==> config.mk <==
export PLATFORM = asap7
export DESIGN_NAME = cpu_control_unit
export DESIGN_NICKNAME = d
export VERILOG_FILES = /design/src/rtl/cpu_control_unit_pkg.sv /design/src/rtl/cpu_control_unit_mem_wait_timer.sv /design/src/rtl/cpu_control_unit.sv
export SDC_FILE = /design/constraint.sdc
export NUM_CORES = 1
export LEC_CHECK = 0
export ABC_CLOCK_PERIOD_IN_PS = 1385
export BUFFER_PORTS_ARGS = -buffer_cell BUFx4_ASAP7_75t_R
export CAP_MARGIN = 15
export CORE_ASPECT_RATIO = 0.8
export CORE_UTILIZATION = 40
export CORNER = WC
export CTS_CLUSTER_DIAMETER = 15
export DETAILED_ROUTE_END_ITERATION = 10
export RECOVER_POWER = 25
export SYNTH_ARGS = -nofsm -noshare
export SYNTH_HDL_FRONTEND = slang
export SYNTH_HIERARCHICAL = 1
export SYNTH_MINIMUM_KEEP_SIZE = 0
export SYNTH_SLANG_ARGS = --single-unit
==> constraint.sdc <==
# times in ps, capacitances in fF
create_clock -name clk -period 1385 [get_ports clk]
set_clock_uncertainty 10 [all_clocks]
set_input_delay 207.75 -clock clk [delete_from_list [all_inputs] [get_ports clk]]
set_output_delay 207.75 -clock clk [all_outputs]
set_load 1 [all_outputs]
==> src/rtl/cpu_control_unit_pkg.sv <==
// rtl/cpu_control_unit_pkg.sv - shared state codes and opcodes for the control sequencer
// Package cpu_ctrl_defs: state encodings (state_dbg values) and the opcode
// constants that are also used by the instruction decoder's regwe logic.
package cpu_ctrl_defs;

    localparam logic [3:0] ST_IDLE    = 4'd0;
    localparam logic [3:0] ST_FETCH   = 4'd1;
    localparam logic [3:0] ST_DECODE  = 4'd2;
    localparam logic [3:0] ST_REGREAD = 4'd3;
    localparam logic [3:0] ST_EXEC    = 4'd4;
    localparam logic [3:0] ST_MEM     = 4'd5;
    localparam logic [3:0] ST_WB      = 4'd6;
    localparam logic [3:0] ST_HALT    = 4'd7;
    localparam logic [3:0] ST_FAULT   = 4'd8;

    localparam logic [3:0] OP_LD  = 4'b1000;
    localparam logic [3:0] OP_ST  = 4'b1101;
    localparam logic [3:0] OP_BR  = 4'b1100;
    localparam logic [3:0] OP_CMP = 4'b0111;
    localparam logic [3:0] OP_HLT = 4'b1111;

endpackage

==> src/rtl/cpu_control_unit_mem_wait_timer.sv <==
// rtl/cpu_control_unit_mem_wait_timer.sv - memory wait-cycle counter with timeout expiry
// Ports: clk, rst_n (async active-low), clear_i (zero the count),
// count_i (one more unacknowledged request cycle), expire_o (this cycle
// is the last permitted unacknowledged one).
module mem_wait_timer #(
    parameter int MEM_TIMEOUT = 16
) (
    input  logic clk,
    input  logic rst_n,
    input  logic clear_i,
    input  logic count_i,
    output logic expire_o
);

    localparam int TW = (MEM_TIMEOUT > 2) ? $clog2(MEM_TIMEOUT) : 1;

    logic [TW-1:0] timer_q;
    logic [TW-1:0] timer_d;

    always_comb begin
        timer_d = timer_q;
        if (clear_i) begin
            timer_d = '0;
        end else if (count_i) begin
            timer_d = timer_q + 1'b1;
        end
    end

    // Expiry is only meaningful while a request is still waiting; an ack in
    // the same cycle suppresses count_i and therefore wins over the timeout.
    assign expire_o = count_i && (timer_q == TW'(MEM_TIMEOUT - 1));

    always_ff @(posedge clk or negedge rst_n) begin
        if (!rst_n) begin
            timer_q <= '0;
        end else begin
            timer_q <= timer_d;
        end
    end

endmodule

==> src/rtl/cpu_control_unit.sv <==
// rtl/cpu_control_unit.sv - multi-cycle sequencer for the 16-bit RISC core
// Inputs:  clk, rst_n, run, instr_op[3:0], branch_taken, mem_ack.
// Outputs: mem_req/mem_we/mem_addr_sel (memory port), en_fetch/pc_inc/pc_load
// (IR and PC), en_decode/en_regread/en_alu/en_regwrite/wb_sel (datapath),
// halted, fault, state_dbg[3:0], instr_count[CNT_W-1:0].
module cpu_control_unit
    import cpu_ctrl_defs::*;
#(
    parameter int MEM_TIMEOUT = 16,
    parameter int CNT_W       = 16
) (
    input  logic             clk,
    input  logic             rst_n,
    input  logic             run,
    input  logic [3:0]       instr_op,
    input  logic             branch_taken,
    input  logic             mem_ack,
    output logic             mem_req,
    output logic             mem_we,
    output logic             mem_addr_sel,
    output logic             en_fetch,
    output logic             pc_inc,
    output logic             pc_load,
    output logic             en_decode,
    output logic             en_regread,
    output logic             en_alu,
    output logic             en_regwrite,
    output logic             wb_sel,
    output logic             halted,
    output logic             fault,
    output logic [3:0]       state_dbg,
    output logic [CNT_W-1:0] instr_count
);

    logic [3:0]       state_q, state_d;
    logic [3:0]       op_q, op_d;
    logic [CNT_W-1:0] cnt_q, cnt_d;
    logic             retire;
    logic             cnt_inc;
    logic             in_req;
    logic             tmr_count;
    logic             tmr_clear;
    logic             tmr_expire;

    assign in_req    = (state_q == ST_FETCH) || (state_q == ST_MEM);
    assign tmr_count = in_req && !mem_ack;
    // Clearing on any state change means every FETCH/MEM visit starts at zero.
    assign tmr_clear = !tmr_count || (state_d != state_q);

    mem_wait_timer #(
        .MEM_TIMEOUT(MEM_TIMEOUT)
    ) u_timer (
        .clk     (clk),
        .rst_n   (rst_n),
        .clear_i (tmr_clear),
        .count_i (tmr_count),
        .expire_o(tmr_expire)
    );

    always_comb begin
        state_d = state_q;
        op_d    = op_q;
        retire  = 1'b0;
        cnt_inc = 1'b0;
        case (state_q)
            ST_IDLE: begin
                if (run) state_d = ST_FETCH;
            end
            ST_FETCH: begin
                if (mem_ack)         state_d = ST_DECODE;
                else if (tmr_expire) state_d = ST_FAULT;
            end
            ST_DECODE: begin
                op_d    = instr_op;
                state_d = ST_REGREAD;
            end
            ST_REGREAD: begin
                state_d = ST_EXEC;
            end
            ST_EXEC: begin
                case (op_q)
                    OP_LD, OP_ST:  state_d = ST_MEM;
                    OP_BR, OP_CMP: retire  = 1'b1;
                    OP_HLT: begin
                        state_d = ST_HALT;
                        cnt_inc = 1'b1;
                    end
                    default:       state_d = ST_WB;
                endcase
            end
            ST_MEM: begin
                if (mem_ack) begin
                    if (op_q == OP_LD) state_d = ST_WB;
                    else               retire  = 1'b1;
                end else if (tmr_expire) begin
                    state_d = ST_FAULT;
                end
            end
            ST_WB: begin
                retire = 1'b1;
            end
            ST_HALT, ST_FAULT: begin
                state_d = state_q;
            end
            default: begin
                state_d = ST_IDLE;
            end
        endcase

        // Retirement is a transition, not a state: count and pick the next
        // instruction (or idle) in the same edge that leaves EXEC/MEM/WB.
        if (retire) begin
            cnt_inc = 1'b1;
            state_d = run ? ST_FETCH : ST_IDLE;
        end
    end

    assign cnt_d = cnt_q + {{(CNT_W-1){1'b0}}, cnt_inc};

    always_ff @(posedge clk or negedge rst_n) begin
        if (!rst_n) begin
            state_q <= ST_IDLE;
            op_q    <= 4'd0;
            cnt_q   <= '0;
        end else begin
            state_q <= state_d;
            op_q    <= op_d;
            cnt_q   <= cnt_d;
        end
    end

    // Moore decode from the registered state; en_fetch/pc_inc and pc_load also
    // look at this cycle's mem_ack / branch_taken.
    assign mem_req      = in_req;
    assign mem_addr_sel = (state_q == ST_MEM);
    assign mem_we       = (state_q == ST_MEM) && (op_q == OP_ST);
    assign en_fetch     = (state_q == ST_FETCH) && mem_ack;
    assign pc_inc       = (state_q == ST_FETCH) && mem_ack;
    assign en_decode    = (state_q == ST_DECODE);
    assign en_regread   = (state_q == ST_REGREAD);
    assign en_alu       = (state_q == ST_EXEC);
    assign pc_load      = (state_q == ST_EXEC) && (op_q == OP_BR) && branch_taken;
    assign en_regwrite  = (state_q == ST_WB);
    assign wb_sel       = (state_q == ST_WB) && (op_q == OP_LD);
    assign halted       = (state_q == ST_HALT);
    assign fault        = (state_q == ST_FAULT);
    assign state_dbg    = state_q;
    assign instr_count  = cnt_q;

endmodule
==> results of run 1 <==
## registers in the layout, summed over array words and instances (netlist names)
| name | cells |
|---|---|
| u_timer/timer_q | 4 |
| instr_count | 16 |
| op_q | 4 |
| state_dbg | 4 |
## path summary, 6_finish.rpt
check | startpoint | to | cells past startpoint
setup / recovery | state_dbg[2] | en_decode | 4
hold / removal | u_timer/timer_q[2] | u_timer/timer_q[2] | 1
setup reg to reg | state_dbg[1] | state_dbg[0] | 9
hold reg to reg | u_timer/timer_q[2] | u_timer/timer_q[2] | 1
max in group asynchronous | rst_n | op_q[1] | 1
min in group asynchronous | rst_n | instr_count[5] | 1
## cells by family (layout without fill, tap and decap cells)
kind of cell / after synthesis / after routing / synth area share (%)
AO/OA/AOI/OAI: 37 / 37 / 16.67
XOR/XNOR: 16 / 16 / 10.42
buffers and inverters: 44 / 79 / 9.908
flip-flops: 28 / 28 / 41.70
other: 2 / 28 / 0.3436
AND/OR/NAND/NOR: 57 / 57 / 20.96
## report_power, final
group | total, mW | leakage, nW | internal [mW] | switching [mW]
sequential | 0.0311 | 67.8 | 0.0236 | 0.00745
clock | 0.00916 | 6.13 | 0.00366 | 0.00549
combinational | 0.0435 | 284 | 0.0234 | 0.0198
total | 0.0838 | 358 | 0.0507 | 0.0328
## cell type report
cell class / instances / area, sq um
clock buffers: 4 / 0.3937
fillers: 369 / 30.47
well taps: 52 / 1.516
flip-flops and latches: 28 / 10.61
inverters: 34 / 1.560
multi-input cells: 110 / 12.23
repair buffers: 41 / 4.155
tie cells: 28 / 1.225
## synth_stat cells
cell / count / area share, %
DFFASRHQNx1: 28 / 42
AOI211x1: 5 / 3.4
BUFx6f: 2 / 1.1
AND5x1: 2 / 0.92
OA211x2: 3 / 1.4
BUFx3: 3 / 1.0
OR3x1: 13 / 4.5
TIEHIx1: 2 / 0.34
INVx2: 5 / 1.1
AND2x2: 5 / 1.7
OR4x1: 7 / 2.8
XNOR2x2: 10 / 6.3
AND4x1: 4 / 1.6
BUFx4f: 1 / 0.46
BUFx2: 4 / 1.1
XNOR2x1: 6 / 4.1
INVx1: 29 / 5.0
AND3x2: 1 / 0.40
OA21x2: 7 / 2.8
OR4x2: 1 / 0.46
NOR2x1: 5 / 1.7
NAND2x1: 4 / 1.4
OR5x1: 3 / 1.4
OR2x2: 4 / 1.4
OAI21x1: 1 / 0.46
AND3x1: 8 / 2.7
AOI21x1: 2 / 0.92
AO21x1: 17 / 5.8
AO31x2: 2 / 1.8
## layer usage
layer / share of wire (%) / wire (um)
M5: 4.5 / 21
M3: 45 / 208
M2: 45 / 211
M6: 0 / 0
M4: 5.8 / 27
M7: 0 / 0
==> out/metrics.csv, run 1 <==
metric,value,unit
outcome,"complete, no violations",
ys_ff_latch,28,
rows,26,
worst_setup_path_end_kind,output pin,
die_area,99.75,sq um
die_y,9.135,um
grt_pass1_vias,1690,
crit_required,1167,ps
cts_hold_buffers,0,
place.gp.congestion,0.5160,
grt_pass1_wl,790,um
cp-start-kind,flop,
start_util,40.95,%
finalMaxSlewViolations,0,
final.min_clock_period,669.3,ps
firstDrtPassIters,3,
design_area,31.70,sq um
synth_cells,184,
io_buffers,41,
grt_start_max_net_pins,29,
slew-limit-headroom,40.25,%
placedCellCount,293,
avgViaCountPerCell,5.963,
placedInstanceArea,31.33,sq um
slowest_delay,145,ps
htreeDepth,1,
clockRootBuffer,BUFx2,
diodes,0,
use_m4,1.949,%
utilization,50.99,%
fmax,1494,MHz
tightest_slew,191.2,ps
yosysSeqAreaShare,41.70,%
holdCritPathClass,reg -> reg,
ys_types,29,
cp.arrival,452,ps
finalCritPeriodShare,48.32,%
die_w,10.92,um
critPathKind,reg -> out,
yosys_warnings,33,
routed_wl,467,um
crit_fanout,8,
insertion_delay,78,ps
layout_common_cells,"BUFx4 (40), INVx1 (29), DFFASRHQNx1 (28), TIEHIx1 (28), AO21x1 (17)",
r2r_slack,811,ps
ctsResizeCount,0,
hold_viol,0,
core-area,62.17,sq um
power.leakage,357.9,nW
num_vias,1771,
power_per_cell_area,2643,mW/mm^2
setup-tns-final,0,ps
ant_nets,0,
cts_tree,done,
ir_drop,0.5209,mV
post-cts-setup-buffer-count,0,
totalPowerFinal,0.08379,mW
use_m2,14.10,%
setup_viol,0,
hold_slack,81.87,ps
rsz0062_at_grt,false,
pre_cts_ws,799.3,ps
synthToLayoutAreaGrowth,24.51,%
finalNetCount,255,
clockBufferDepth,2,
grt.busiest_layer,M2,
numCtsBuffers,3,
grtUsageTotal,5.948,%
dp.final_hpwl,360.4,um
syn-cell-area,25.46,sq um
clock_sinks,28,
cap_violations,0,
wl_per_cell,1.572,um
finalNonFillerCells,297,
drive_above_1_share,33.88,%
clkTransAtPathRegs,74,ps
drt_iter0_markers,23,
crit_family,buffers and inverters,
grt_util_m3,10.80,%
drc,0,
layout_commonest_cell,BUFx4,
postLayoutSetupSlackWorst,715.7,ps
slowest_stage,DFFASRHQNx1,
cp_cell_sequence,INVx2 -> OR4x1 -> INVx1 -> BUFx4,
avgSynthCellArea,0.1384,sq um
ios,42,
grt-ovfl-total,0,
crit_buf_inv,3,
(Power assumes the default switching activity.)
==> run 2: changes to the inputs <==
--- a/config.mk
+++ b/config.mk
@@ -5,7 +5,7 @@
 export SDC_FILE = /design/constraint.sdc
 export NUM_CORES = 1
 export LEC_CHECK = 0
-export ABC_CLOCK_PERIOD_IN_PS = 1385
+export ABC_CLOCK_PERIOD_IN_PS = 560
 export BUFFER_PORTS_ARGS = -buffer_cell BUFx4_ASAP7_75t_R
 export CAP_MARGIN = 15
 export CORE_ASPECT_RATIO = 0.8
@@ -13,6 +13,7 @@
 export CORNER = WC
 export CTS_CLUSTER_DIAMETER = 15
 export DETAILED_ROUTE_END_ITERATION = 10
+export PLACE_DENSITY = 0.65
 export RECOVER_POWER = 25
 export SYNTH_ARGS = -nofsm -noshare
 export SYNTH_HDL_FRONTEND = slang
==> constraint.sdc (replaced) <==
# times in ps, capacitances in fF
create_clock -name clk -period 560 [get_ports clk]
set_clock_uncertainty 10 [all_clocks]
set_input_delay 84 -clock clk [delete_from_list [all_inputs] [get_ports clk]]
set_output_delay 84 -clock clk [all_outputs]
set_load 1 [all_outputs]
==> out/metrics.csv, run 2 (synthesized netlist as in run 1, its figures left out) <==
metric,value,unit
outcome,"complete, no violations",
numCtsBuffers,3,
clockRootBuffer,BUFx2,
slew-limit-headroom,38.47,%
layout_commonest_cell,BUFx4,
ant_nets,0,
hold_viol,0,
register_area,10.61,sq um
htreeDepth,1,
num_vias,1847,
setup_viol,0,
fmax,1850,MHz
slowest_delay,109,ps
critPathKind,reg -> out,
cpMostUsedCell,INVx2,
largest_reg_flops,16,
drc,0,
die_y,9.135,um
place.gp.congestion,0.5230,
diodes,0,
clockBufferDepth,2,
power_per_cell_area,6494,mW/mm^2
crit_buf_inv,4,
finalCritPeriodShare,96.53,%
grt-ovfl-total,0,
grtUsageTotal,5.986,%
core-area,62.17,sq um
r2r_slack,36,ps
r2r_cells,9,
finalNetCount,260,
rows,26,
fillerInstances,352,
avgViaCountPerCell,6.116,
drt_iter0_markers,72,
clkTransAtPathRegs,76,ps
synthToLayoutAreaGrowth,25.89,%
tightest_slew,196.9,ps
start_util,40.95,%
cts_tree,done,
dp.final_hpwl,375.2,um
slowest_stage,DFFASRHQNx1,
routed_wl,478,um
cp-start-kind,flop,
final.min_clock_period,540.6,ps
ir_drop,1.405,mV
drive_above_1_share,35.20,%
holdCritPathClass,in -> async,
design_area,32.05,sq um
clock_sinks,28,
crit_fanout,7,
wl_per_cell,1.583,um
hold_slack,41.32,ps
rsz0062_at_grt,false,
worst_setup_path_end_kind,output pin,
insertion_delay,79,ps
r2r_end,state_dbg[0],
power.leakage,363.1,nW
cp_cell_sequence,BUFx3 -> INVx2 -> OR4x2 -> INVx2 -> AND4x1 -> BUFx4,
multi_input_area,12.23,sq um
placedInstanceArea,31.55,sq um
grt_pass1_wl,796,um
die_w,10.92,um
setup-tns-final,0,ps
grt_start_max_net_pins,29,
firstDrtPassIters,4,
layout_common_cells,"BUFx4 (40), INVx1 (29), DFFASRHQNx1 (28), TIEHIx1 (28), AO21x1 (17)",
finalMaxSlewViolations,0,
cp.arrival,447,ps
io_buffers,41,
grt_pass1_vias,1696,
cap_violations,0,
ios,42,
utilization,51.55,%
die_area,99.75,sq um
crit_family,simple AND/OR/NAND/NOR gates,
crit_required,466,ps
reg2reg_from,state_dbg[1],
run 2: stage by stage:
stage	cells	total power [mW]	setup WS, ps
CTS	301	0.2066	11.51
floorplan	210	0.1557	14.49
finish	302	0.2081	19.43
global placement	296	0.1877	55.76
global route	302	0.2168	6.165
detailed placement	296	0.1881	42.87
run 2: routing by layer:
layer	track usage, %	wire (um)	vias to the layer above
M5	2.081	21	0
M7	0	0	-
M6	0	0	0
M2	14.65	204	1010
M4	2.148	33	29
M3	10.56	218	100
M1	-	-	708
run 2: worst max path at each step:
stage	end	slack, ps	startpoint	depth (start not counted)
2_1_floorplan	state_dbg[0]	14	state_dbg[1]	10
3_3_place_gp	state_dbg[0]	56	state_dbg[1]	9
3_5_place_dp	state_dbg[0]	43	state_dbg[1]	9
4_1_cts	en_decode	12	state_dbg[2]	4
5_1_grt	pc_load	6	state_dbg[0]	6
6_report	pc_load	19	state_dbg[0]	6
run 2: layout make-up:
type / instances / area share [%]
timing repair buffer: 46 / 14.38
multi-input combinational: 110 / 38.17
clock inverter: 1 / 0.2275
tap: 52 / 4.732
sequential: 28 / 33.12
clock buffer: 3 / 0.6824
tie: 28 / 3.822
inverter: 34 / 4.868
run 2: timing repair:
| action | in CTS | in global routing |
|---|---|---|
| endpoints found under the hold margin | 19 | 0 |
| hold buffers | 1 | 0 |
| setup buffers | 0 | 1 |
| gates resized for setup | 0 | 1 |
| setup endpoints to repair | 0 | 2 |
run 2: where the power goes:
part,total [mW],internal (mW),switching (mW)
sequential,0.0734,0.0583,0.0150
combinational,0.116,0.0614,0.0540
clock,0.0191,0.00504,0.0140
total,0.208,0.125,0.0830
==> run 3: changes to the inputs <==
--- a/config.mk
+++ b/config.mk
@@ -14,7 +14,7 @@
 export CTS_CLUSTER_DIAMETER = 15
 export DETAILED_ROUTE_END_ITERATION = 10
 export PLACE_DENSITY = 0.65
-export RECOVER_POWER = 25
+export RECOVER_POWER = 50
 export SYNTH_ARGS = -nofsm -noshare
 export SYNTH_HDL_FRONTEND = slang
 export SYNTH_HIERARCHICAL = 1
==> out/metrics.csv, run 3 (synthesized netlist as in run 1, its figures left out) <==
metric,value,unit
r2r_slack,34,ps
holdCritPathClass,in -> async,
r2r_end,state_dbg[0],
grt_start_max_net_pins,29,
num_vias,1847,
crit_fanout,7,
m4WireLength,33,um
htreeDepth,1,
place.gp.congestion,0.5230,
outcome,"complete, no violations",
synthToLayoutAreaGrowth,25.83,%
timing.critical_path.from,state_dbg[0],
diodes,0,
core-area,62.17,sq um
start_util,40.95,%
crit_end,pc_load,
slew-limit-headroom,38.47,%
final.min_clock_period,540.6,ps
fillerInstances,353,
grt_pass1_vias,1696,
finalNetCount,260,
firstDrtPassIters,4,
postLayoutSetupSlackWorst,19.43,ps
ant_nets,0,
power.leakage,362.2,nW
numCtsBuffers,3,
drt_iter0_markers,72,
switching_share,39.89,%
reg2reg_from,state_dbg[3],
crit_required,466,ps
drc,0,
net-switching-power,0.08302,mW
finalCritPeriodShare,96.53,%
clkTransAtPathRegs,76,ps
ir_drop,1.405,mV
placedCellCount,296,
hold_viol,0,
tightest_slew,196.9,ps
layout_common_cells,"BUFx4 (40), INVx1 (30), DFFASRHQNx1 (28), TIEHIx1 (28), AO21x1 (17)",
grt-ovfl-total,0,
clockRootBuffer,BUFx2,
largest_reg_flops,16,
utilization,51.52,%
seqPwrFrac,35.2,%
register_area,10.61,sq um
fmax,1850,MHz
r2r_cells,9,
wl_m2,204,um
wl_per_cell,1.583,um
grtUsageTotal,5.986,%
wl_m3,218,um
routed_wl,478,um
grt_pass1_wl,796,um
ios,42,
cp.arrival,447,ps
pre_cts_ws,42.87,ps
cp-start-kind,flop,
drive_above_1_share,34.80,%
io_buffers,41,
setup_viol,0,
clock_sinks,28,
dp.final_hpwl,375.2,um
die_y,9.135,um
worst_setup_path_end_kind,output pin,
finalMaxSlewViolations,0,
critPathKind,reg -> out,
setup-tns-final,0,ps
cts_tree,done,
p_clk_share,9.2,%
multi_input_area,12.23,sq um
power_per_cell_area,6497,mW/mm^2
cap_violations,0,
layout_commonest_cell,BUFx4,
die_area,99.75,sq um
rsz0062_at_grt,false,
power_frac_comb,55.6,%
totalPowerFinal,0.2081,mW
clockBufferDepth,2,
internal-power,0.1247,mW
die_w,10.92,um
rows,26,
finalNonFillerCells,302,
avgViaCountPerCell,6.116,
insertion_delay,79,ps
run 3: cell count changes in the layout (fill, tap and decap cells not counted):
cell | previous run | this run
INVx1 | 29 | 30
INVx2 | 5 | 4
run 3: power by group through the flow:
stage               Sequential [mW]  Combinational, mW  Clock, mW
global route                 0.0746              0.122     0.0206
detailed placement           0.0753              0.113          0
global placement             0.0753              0.112          0
CTS                          0.0741              0.113     0.0196
finish                       0.0734              0.116     0.0191
floorplan                    0.0719             0.0839          0
run 3: layer usage:
layer / GRT usage, % / share of wire (%) / vias up
M7: 0 / 0 / -
M6: 0 / 0 / 0
M2: 14.65 / 43 / 1010
M1: - / - / 708
M3: 10.56 / 46 / 100
M5: 2.081 / 4.4 / 0
M4: 2.148 / 6.9 / 29
run 3: final cells by class:
class / instances / share of cell area (%)
sequential: 28 / 33.14
timing repair buffer: 46 / 14.38
clock buffer: 3 / 0.6827
tap: 52 / 4.734
clock inverter: 1 / 0.2276
inverter: 34 / 4.825
tie: 28 / 3.823
multi-input combinational: 110 / 38.19
run 3: metrics by stage:
stage          hold WS, ps  instance area (sq um)
5_1_grt              42.11                  32.03
4_1_cts              19.88                  31.92
2_1_floorplan        45.75                  26.59
3_3_place_gp         81.85                  31.55
3_5_place_dp         82.76                  31.55
6_report             41.32                  32.03
run 3: worst min-delay path by stage:
stage | cells past startpoint | slack, ps | to | from
detailed placement | 1 | 83 | u_timer/timer_q[2] | u_timer/timer_q[2]
global route | 2 | 42 | state_dbg[2] | rst_n
CTS | 2 | 20 | state_dbg[0] | rst_n
finish | 2 | 41 | state_dbg[3] | rst_n
floorplan | 0 | 46 | instr_count[0] | rst_n
global placement | 1 | 82 | u_timer/timer_q[2] | u_timer/timer_q[2]
run 3: worst max-delay path, cell delays in order (launching register included):
cell and delay [ps]:
DFFASRHQNx1 109, BUFx3 45, INVx2 22, OR4x2 85, INVx2 22, AND4x1 46
BUFx4 37
run 3: what timing repair did:
item,4_1_cts,5_1_grt
endpoints found under the hold margin,19,0
hold buffers,1,0
resized for setup,0,1
setup buffers,0,1
setup endpoints to repair,0,2
